===== src/rtl/serial_tx.sv =====
// Serial word transmitter: shifts a parallel word out one bit per falling
// edge of a slow serial clock, gating that clock to the receiver.
module serial_tx #(
  parameter int unsigned BITS                 = 8,
  parameter bit          LOWBIT_FIRST         = 1'b1,
  parameter bit          SERIAL_CLK_INACTIVE  = 1'b1,
  parameter bit          SERIAL_DATA_INACTIVE = 1'b1
) (
  input  logic            in_clk,
  input  logic            in_rst,
  input  logic            in_serial_clk,
  input  logic            in_enable,
  input  logic [BITS-1:0] in_data,
  output logic            out_ready,
  output logic            out_next_word,
  output logic            out_clk,
  output logic            out_serial
);

  localparam int unsigned CTR_W = (BITS > 1) ? $clog2(BITS) : 1;
  localparam logic [CTR_W-1:0] CTR_MAX = CTR_W'(BITS - 1);

  typedef enum logic {
    S_IDLE     = 1'b0,
    S_TRANSMIT = 1'b1
  } state_t;

  state_t            r_state;
  logic [CTR_W-1:0]  r_ctr;
  logic [BITS-1:0]   r_shift;
  logic              r_sclk_d;
  logic              r_next_word;

  state_t            w_state_nx;
  logic [CTR_W-1:0]  w_ctr_nx;
  logic [BITS-1:0]   w_shift_nx;
  logic              w_next_word_nx;
  logic              w_fall;
  logic [CTR_W-1:0]  w_bit_idx;

  // Serial clock falling event: was high last cycle, low now.
  assign w_fall = r_sclk_d & ~in_serial_clk;

  // State, datapath and serial-clock delay registers with synchronous reset.
  always_ff @(posedge in_clk) begin
    if (!in_rst) begin
      r_state     <= S_IDLE;
      r_ctr       <= '0;
      r_shift     <= '0;
      r_sclk_d    <= 1'b0;
      r_next_word <= 1'b0;
    end else begin
      r_state     <= w_state_nx;
      r_ctr       <= w_ctr_nx;
      r_shift     <= w_shift_nx;
      r_sclk_d    <= in_serial_clk;
      r_next_word <= w_next_word_nx;
    end
  end

  // Next-state logic; words are latched only on a falling event at a word boundary.
  always_comb begin
    w_state_nx     = r_state;
    w_ctr_nx       = r_ctr;
    w_shift_nx     = r_shift;
    w_next_word_nx = 1'b0;
    case (r_state)
      S_IDLE: begin
        if (w_fall && in_enable) begin
          w_shift_nx     = in_data;
          w_ctr_nx       = '0;
          w_state_nx     = S_TRANSMIT;
          w_next_word_nx = 1'b1;
        end
      end
      S_TRANSMIT: begin
        if (w_fall) begin
          if (r_ctr != CTR_MAX) begin
            w_ctr_nx = r_ctr + CTR_W'(1);
          end else if (in_enable) begin
            // Back-to-back word: no gap bit between words.
            w_shift_nx     = in_data;
            w_ctr_nx       = '0;
            w_next_word_nx = 1'b1;
          end else begin
            w_state_nx = S_IDLE;
          end
        end
      end
      default: w_state_nx = S_IDLE;
    endcase
  end

  // Line outputs: inactive levels when idle, gated clock and current bit when busy.
  always_comb begin
    w_bit_idx  = LOWBIT_FIRST ? r_ctr : (CTR_MAX - r_ctr);
    out_ready  = 1'b1;
    out_clk    = SERIAL_CLK_INACTIVE;
    out_serial = SERIAL_DATA_INACTIVE;
    if (r_state == S_TRANSMIT) begin
      out_ready  = 1'b0;
      out_clk    = in_serial_clk;
      out_serial = r_shift[w_bit_idx];
    end
  end

  assign out_next_word = r_next_word;

endmodule


===== config.mk =====
export PLATFORM = ihp-sg13g2
export DESIGN_NAME = serial_tx
export DESIGN_NICKNAME = d
export VERILOG_FILES = /design/src/rtl/serial_tx.sv
export SDC_FILE = /design/constraint.sdc
export NUM_CORES = 1
export LEC_CHECK = 0
export BUFFER_PORTS_ARGS = -buffer_cell sg13g2_buf_2
export CAP_MARGIN = 15
export CORE_AREA = 20 20 83 86
export CTS_CLUSTER_SIZE = 8
export DETAILED_ROUTE_END_ITERATION = 8
export DIE_AREA = 0 0 103 106
export GPL_TIMING_DRIVEN = 0
export SYNTH_ARGS = -nofsm -noshare
export SYNTH_HDL_FRONTEND = slang
export SYNTH_SLANG_ARGS = --single-unit

===== constraint.sdc =====
create_clock -name in_clk -period 1.8 [get_ports in_clk]
set_clock_uncertainty 0.05 [all_clocks]
set_input_delay 0.36 -clock in_clk [delete_from_list [all_inputs] [get_ports in_clk]]
set_output_delay 0.36 -clock in_clk [all_outputs]
set_load 0.05 [all_outputs]

==> impl_metrics.toml, run 1 <==
[status]
status = "finished clean"

[floorplanning]
nWellTaps = 0
start_util_pct = 34.5
die-area_sq_mm = 0.0109
die_height_microns = 106
ioPinCount = 16
fp-row-count = 16
core_sq_mm = 0.00377
die_w_microns = 103

[synth]
synth_comb_area_leader = "simple AND/OR/NAND/NOR gates"
synthFlopType = "dfrbpq_1"
synth_top_area_share_pct = 52.6
synth_compound_area_share_pct = 13.6
ys_seq_elements = 14
netlist-cell-type-count = 16
synthXorXnorAreaFrac_pct = 0
yosys.area.top_type = "dfrbpq_1"
ys_warn_count = 1
yosys.area_share.simple_pct = 21.3
synth_area_sq_mm = 0.00130
synthTopCellsByArea = "dfrbpq_1 (53%), a21oi_1 (9.1%), nand2b_1 (7.7%)"
ys_seq_area_share_pct = 52.6
synth_area_per_cell_sq_um = 17.4
netlist_instances = 75
synth_mux_area_share_pct = 5.85

[critical_path]
end_kind = "output port"
crit_chain = "buf_8, mux4_1, nand2_1, nand3_1, buf_2"
r2r_start = "r_ctr[0]"
cp_slowest_stage_delay_ns = 0.22
crit_path_top_delay_cell = "mux4_1"
reg2reg_slack_ns = 0.51
critPathRequiredTime_ns = 1.39
arrival_ns = 0.99
r2r_end = "r_shift[3]"
worstSetupStartpointType = "register"
reg2reg_depth = 7
crit_family = "buffers and inverters"
worstPathMaxFanout = 7
worst-path-buf-inv = 2
startpoint = "r_ctr[0]"
critPathKind = "reg -> out"

[global_route]
grt_util_all_layers_pct = 3.19
antenna_found_initial = 0
grt_pass1_wl_microns = 3840
overflow = 0
grt_pass1_vias = 643
grt_max_degree = 9

[clock_network]
cts_hold_buf = 0
cts_tree = "done"
cts-buffers-inserted = 3
post-cts-setup-buffer-count = 0
cts.repair.resized = 0
numClockSinks = 14
clock_path_buffers = 2
clkSlewWorstSetupHoldPaths_ns = 0.08
insertion_delay_ns = 0.17
cts_root_buf = "buf_2"
cts_max_level = 1

[routing]
via_per_inst = 5.28
ant_nets = 0
drc_errors = 0
drtIter0Drc = 30
vias = 575
firstDrtPassIters = 3
wl_per_cell_microns = 20.8
finalWirelength_microns = 2270

[cells_and_area]
utilization_pct = 41.9
layout.nets = 123
area_growth_syn_to_layout_pct = 21.4
drive_gt1_share_pct = 19.3
num_antenna_cells = 0

[sta]
tightest_slew_ns = 0.186
max_freq_mhz = 713
drv_fanout = 0
finalWorstPathRequiredPeriod_ns = 1.40
hold_viol_final = 0
slew_headroom_pct = 92.6
setup_tns_ns = 0
rsz0062_at_grt = "false"
min_period_over_period_pct = 77.9
final_max_slew_viol_count = 0
finalSetupViolCount = 0

[power_and_ir_drop]
leakage_nw = 140
powerDensity_mw_per_mm2 = 351
ir_drop_mv = 3.14

[hold_path]
min_from = "r_shift[7]"
hold-path-cell-count = 2
hp-class = "reg -> reg"
holdPathEnd = "r_shift[7]"

[job]
cap_viol_max_count = 0

[place]
portBuffers = 15
gp_routability_congestion = 0.483
dpl.hpwl_microns = 1840
-- layout make-up --
cell class,count,area (sq um)
tie cells,14,102
flip-flops and latches,14,686
clock buffers,3,27.2
plain buffers,4,61.7
inverters,3,16.3
multi-input cells,53,532
repair buffers,18,158
fillers,251,2190
-- state kept, by name (all words and copies together) (netlist names) --
| register | flops |
|---|---|
| r_shift | 8 |
| r_sclk_d | 1 |
| r_state | 1 |
| r_ctr | 3 |
| out_next_word | 1 |
-- through the flow --
stage          cell area, sq um  worst slack, ns  hold WS [ns]  std cells  total power [mW]
3_5_place_dp               1550            0.343         0.249        106             0.470
4_1_cts                    1580            0.378         0.274        109             0.561
3_3_place_gp               1530            0.561         0.245        103             0.468
6_report                   1580            0.398         0.270        109             0.555
2_1_floorplan              1400            0.533         0.229         88             0.455
5_1_grt                    1580            0.311         0.279        109             0.572
-- worst min-delay path, cell delays in order, from the launching register on --
cell and delay [ns]:
dfrbpq_1 0.20, nand2b_1 0.04, a21oi_1 0.06
-- cells in the mapped netlist, types with 3 or more instances --
master and instances:
a21oi_1 13, o21ai_1 5, inv_1 3, dfrbpq_1 14
nand2b_1 11, nand2_1 11, and2_1 3
-- where the power goes --
group / internal (mW) / switching, mW
sequential: 0.423 / 0.00160
clock: 0.0337 / 0.0606
combinational: 0.0166 / 0.0201
total: 0.473 / 0.0824
-- per-layer routing --
layer | share of wire (%) | GRT usage [%] | vias to the layer above | wire length, microns
Metal2 | 54 | 8.05 | 251 | 1230
Metal1 | - | - | 320 | -
Metal5 | 0 | 0 | - | 0
Metal3 | 45 | 5.13 | 4 | 1020
Metal4 | 0.79 | 0 | 0 | 18
-- worst max path at each step --
stage                       endpoint  slack [ns]  cells past startpoint
after detailed placement  r_shift[3]        0.34                      7
after global placement    r_shift[6]        0.56                      6
after CTS                 out_serial        0.38                      5
final                     out_serial        0.40                      5
after global routing      out_serial        0.31                      5
after floorplan           out_serial        0.53                      4
-- cell families after synthesis --
group / after synthesis
AO/OA/AOI/OAI: 19
buffers and inverters: 7
flip-flops: 14
multiplexers: 2
other: 1
AND/OR/NAND/NOR: 32
-- layout by cell type (no fill, tap or decap), drive strengths merged --
cell,instances
a21oi,14
and2,3
buf,25
dfrbpq,14
inv,3
mux4,2
nand2,11
nand2b,11
nand3,2
nand3b,2
nor2b,1
nor3,2
o21ai,5
tiehi,14
No activity file was read; power rests on OpenSTA's default activity.
==> inputs of run 2 (changes only) <==
- clock period: 1.8 -> 1.2 ns (I/O delays scaled with it)
==> impl_metrics.toml, run 2 (synthesis results as in run 1) <==
[routing]
metal4_length_microns = 29
firstDrtPassIters = 3
drc_errors = 0
wl_per_cell_microns = 20.8
metal2_length_microns = 1270
vias = 577
via_per_inst = 5.20
wl_metal3_microns = 1010
ant_nets = 0
finalWirelength_microns = 2310
drtIter0Drc = 24

[place]
dpl.hpwl_microns = 1840
gp_routability_congestion = 0.483
portBuffers = 15

[sta]
rsz0062_at_grt = "true"
hold_viol_final = 0
final_max_slew_viol_count = 0
max_freq_mhz = 797
finalWorstPathRequiredPeriod_ns = 1.25
setup_ws_ns = -0.0546
finalSetupViolCount = 1
min_period_over_period_pct = 105
tightest_slew_ns = 0.164
slew_headroom_pct = 93.5
setup_tns_ns = -0.0546
drv_fanout = 0

[critical_path]
arrival_ns = 0.96
worstSetupStartpointType = "register"
reg2reg_depth = 7
worstPathMaxFanout = 7
end_kind = "output port"
reg2reg_slack_ns = 0.13
critPathKind = "reg -> out"
critPathRequiredTime_ns = 0.91
r2r_end = "r_shift[6]"
crit_path_top_delay_cell = "mux4_1"
cp_slowest_stage_delay_ns = 0.22
crit_chain = "buf_8, mux4_1, nand2_1, nand3_1, buf_4"
startpoint = "r_ctr[0]"
r2r_start = "r_state"
worstSetupEndpoint = "out_serial"

[global_route]
busiest_layer = "Metal2"
grt_pass1_vias = 646
grt_max_degree = 9
gr-usage-metal4_pct = 0
grt_util_all_layers_pct = 3.21
overflow = 0
grtUsagemetal3_pct = 5.07
antenna_found_initial = 0
grt_pass1_wl_microns = 3870
metal2_usage_pct = 8.23

[power_and_ir_drop]
p_comb_share_pct = 6.8
swShare_pct = 14.7
clkPwrFrac_pct = 16.8
ir_drop_mv = 6.66
leakage_nw = 138
intPower_uw = 711
p_sw_uw = 123
powerDensity_mw_per_mm2 = 517
seq_power_share_pct = 76.4

[floorplanning]
nWellTaps = 0
ioPinCount = 16
die_height_microns = 106
die_w_microns = 103
die-area_sq_mm = 0.0109
start_util_pct = 34.5
core_sq_mm = 0.00377
fp-row-count = 16

[cells_and_area]
mostFrequentLayoutCells = "buf_2 (17), tiehi (14), a21oi_1 (13), dfrbpq_1 (13)"
biggestRegsByFlops = "r_shift: 8 flops, r_ctr: 3 flops"
layout.nets = 125
drive_gt1_share_pct = 20.7
regMostFlops = "r_shift"
largest_reg_flops = 8
area_growth_syn_to_layout_pct = 23.7
final_common_cell = "buf_2"
utilization_pct = 42.7
fillerInstances = 252
num_antenna_cells = 0

[clock_network]
clock_path_buffers = 2
numClockSinks = 14
insertion_delay_ns = 0.17
cts-buffers-inserted = 3
cts_tree = "done"
cts_max_level = 1
clkSlewWorstSetupHoldPaths_ns = 0.08
cts_root_buf = "buf_2"

[job]
cap_viol_max_count = 0

[status]
violations = "setup timing"
status = "complete, but fails checks"

[hold_path]
hp-class = "in -> reg"
-- run 2: routing by layer --
metal / up-vias / share of wire, %
Metal2: 249 / 55
Metal3: 4 / 44
Metal4: 0 / 1.3
Metal5: - / 0
Metal1: 324 / -
-- run 2: final cells by class --
class | instances | area (sq um) | share of cell area [%]
Clock buffer | 3 | 27.2 | 1.69
Buffer | 4 | 61.7 | 3.83
Inverter | 3 | 16.3 | 1.01
Tie cell | 14 | 102 | 6.31
Sequential cell | 14 | 688 | 42.7
Timing Repair Buffer | 20 | 185 | 11.5
Multi-Input combinational cell | 53 | 532 | 33.0
-- run 2: through the flow --
step / power [mW] / worst slack (ns) / hold slack [ns] / cells / cell area, sq um
finish: 0.834 / -0.0546 / 0.175 / 111 / 1610
global route: 0.859 / -0.143 / 0.159 / 111 / 1610
CTS: 0.842 / -0.0808 / 0.164 / 110 / 1600
detailed placement: 0.706 / -0.137 / 0.249 / 106 / 1550
global placement: 0.702 / 0.0815 / 0.245 / 103 / 1530
floorplan: 0.683 / 0.0528 / 0.229 / 88 / 1400
-- run 2: worst max-delay path, delay by kind of cell (launching register included) --
| family | cells | cell delay [ns] |
|---|---|---|
| flops | 1 | 0.21 |
| simple gates | 2 | 0.13 |
| mux | 1 | 0.22 |
| buf+inv | 2 | 0.22 |
-- run 2: worst min-delay path by stage --
stage                     from       endpoint  slack, ns  cells after the start
floorplan           r_shift[7]     r_shift[7]       0.23                      2
global placement    r_shift[3]     r_shift[3]       0.25                      2
detailed placement  r_shift[4]     r_shift[4]       0.25                      2
CTS                     in_rst  out_next_word       0.16                      2
global route            in_rst  out_next_word       0.16                      2
finish                  in_rst  out_next_word       0.17                      2
-- run 2: timing repair --
item | CTS | global route
setup buffers | 1 | 1
pin swaps | 1 | 1
resized for setup | 2 | 2
hold buffers | 0 | 0
endpoints found under the setup margin | 8 | 8
hold endpoints to repair | 0 | 0
-- run 2: power groups by stage --
stage	clock network, mW	logic (mW)	registers, mW
6_report	0.140	0.0567	0.637
5_1_grt	0.161	0.0635	0.635
4_1_cts	0.151	0.0562	0.635
2_1_floorplan	0	0.0317	0.651
3_3_place_gp	0	0.0518	0.651
3_5_place_dp	0	0.0550	0.651
==> inputs of run 3 (changes only) <==
- clock period: 1.2 -> 1.1 ns (I/O delays scaled with it)
==> impl_metrics.toml, run 3 (synthesis results as in run 1) <==
[job]
cap_viol_max_count = 0

[floorplanning]
core_sq_mm = 0.00377
die_w_microns = 103
die_height_microns = 106
ioPinCount = 16
nWellTaps = 0
die-area_sq_mm = 0.0109
start_util_pct = 34.5
fp-row-count = 16

[critical_path]
critPathRequiredTime_ns = 0.83
r2r_end = "r_ctr[0]"
crit_family = "flip-flops"
worst-path-buf-inv = 2
arrival_ns = 0.94
end_kind = "output port"
worstSetupStartpointType = "register"
reg2reg_slack_ns = -0.10
reg2reg_depth = 9
worstPathMaxFanout = 4
crit_path_top_delay_cell = "dfrbpq_1"
critPathKind = "reg -> out"
r2r_start = "r_ctr[0]"
cp_slowest_stage_delay_ns = 0.21
crit_chain = "buf_8, mux4_1, nand2b_1, nand3_1, buf_4"

[cells_and_area]
mostFrequentLayoutCells = "buf_2 (20), tiehi (14), dfrbpq_1 (13)"
biggestRegsByFlops = "r_shift: 8 flops, r_ctr: 3 flops"
layout.nets = 130
regMostFlops = "r_shift"
area_growth_syn_to_layout_pct = 31.1
drive_gt1_share_pct = 30.2
num_antenna_cells = 0
final_common_cell = "buf_2"
largest_reg_flops = 8

[clock_network]
clkSlewWorstSetupHoldPaths_ns = 0.08
insertion_delay_ns = 0.17
cts_tree = "done"
cts-buffers-inserted = 3
numClockSinks = 14
cts_root_buf = "buf_2"
clock_path_buffers = 2
cts_hold_buf = 0
cts_max_level = 1

[status]
status = "complete, but fails checks"
violations = "setup timing"

[routing]
metal4_length_microns = 18
firstDrtPassIters = 4
wl_per_cell_microns = 20.3
metal2_length_microns = 1410
drtIter0Drc = 38
via_per_inst = 4.98
finalWirelength_microns = 2360
drc_errors = 0
wl_metal3_microns = 930
vias = 578
ant_nets = 0

[sta]
finalSetupViolCount = 12
tightest_slew_ns = 0.204
whs_ns = 0.152
drv_fanout = 0
finalWorstPathRequiredPeriod_ns = 1.21
slew_headroom_pct = 91.9
hold_viol_final = 0
setup_tns_ns = -0.874
rsz0062_at_grt = "true"
final_max_slew_viol_count = 0
min_period_over_period_pct = 110
setup_ws_ns = -0.107
max_freq_mhz = 829

[global_route]
overflow = 0
grt_util_all_layers_pct = 3.04
antenna_found_initial = 0
grt_pass1_vias = 612
grt_pass1_wl_microns = 3600
grt_max_degree = 9

[hold_path]
hp-class = "in -> reg"
holdPathEnd = "r_shift[0]"
hold-path-cell-count = 3
min_from = "in_data[0]"

[power_and_ir_drop]
leakage_nw = 134
powerDensity_mw_per_mm2 = 537
ir_drop_mv = 2.46

[place]
dpl.hpwl_microns = 1870
post-place-ws_ns = -0.218
gp_routability_congestion = 0.473
portBuffers = 15
[run 3: cell count changes in the layout (fill, tap and decap cells not counted)]
cell / before / now
a21oi_1: 13 / 10
a21oi_2: 1 / 4
buf_2: 17 / 20
buf_4: 2 / 3
buf_8: 2 / 3
nand2_1: 11 / 7
nand2_2: 0 / 4
[run 3: power by group]
group / internal [mW] / switching, mW
clock: 0.0551 / 0.0995
sequential: 0.692 / 0.00258
combinational: 0.0319 / 0.0354
[run 3: worst max-delay path by stage]
stage	startpoint	end	slack, ns	cells after the start
6_report	r_ctr[0]	out_serial	-0.11	5
5_1_grt	r_ctr[0]	out_serial	-0.19	5
2_1_floorplan	r_ctr[0]	out_serial	-0.03	4
4_1_cts	r_ctr[0]	out_serial	-0.14	5
3_5_place_dp	in_serial_clk	r_shift[3]	-0.22	7
3_3_place_gp	in_serial_clk	r_shift[6]	-0.0008	6
[run 3: what timing repair did]
action | in CTS | in global routing
gates cloned | 0 | 0
setup buffers | 2 | 5
setup endpoints to repair | 10 | 10
gates resized for setup | 3 | 16
pin swaps | 1 | 2
[run 3: final cells by class]
type / instances / area (sq um)
flip-flops and latches: 14 / 688
fillers: 241 / 2070
inverters: 3 / 16.3
multi-input cells: 53 / 562
tie cells: 14 / 102
plain buffers: 4 / 61.7
repair buffers: 25 / 250
clock buffers: 3 / 27.2
[run 3: worst reg2reg max path: stages (launching register included)]
cell      delay, ns
dfrbpq_1       0.21
buf_8          0.08
buf_1          0.08
buf_2          0.09
nand3_1        0.12
buf_1          0.10
buf_2          0.08
a21oi_1        0.11
o21ai_1        0.09
a21oi_1        0.08
[run 3: routing by layer]
| metal | part of all wire (%) | up-vias | track usage [%] |
|---|---|---|---|
| Metal2 | 60 | 238 | 8.55 |
| Metal3 | 39 | 6 | 4.28 |
| Metal1 | - | 334 | - |
| Metal5 | 0 | - | 0 |
| Metal4 | 0.76 | 0 | 0 |
[run 3: metrics by stage]
stage	instance area (sq um)	total power [mW]	std cells	utilization, %
2_1_floorplan	1400	0.745	88	-
3_3_place_gp	1530	0.766	103	40.6
3_5_place_dp	1550	0.770	106	41.2
4_1_cts	1610	0.920	111	42.5
5_1_grt	1710	0.948	116	45.2
6_report	1710	0.916	116	45.2
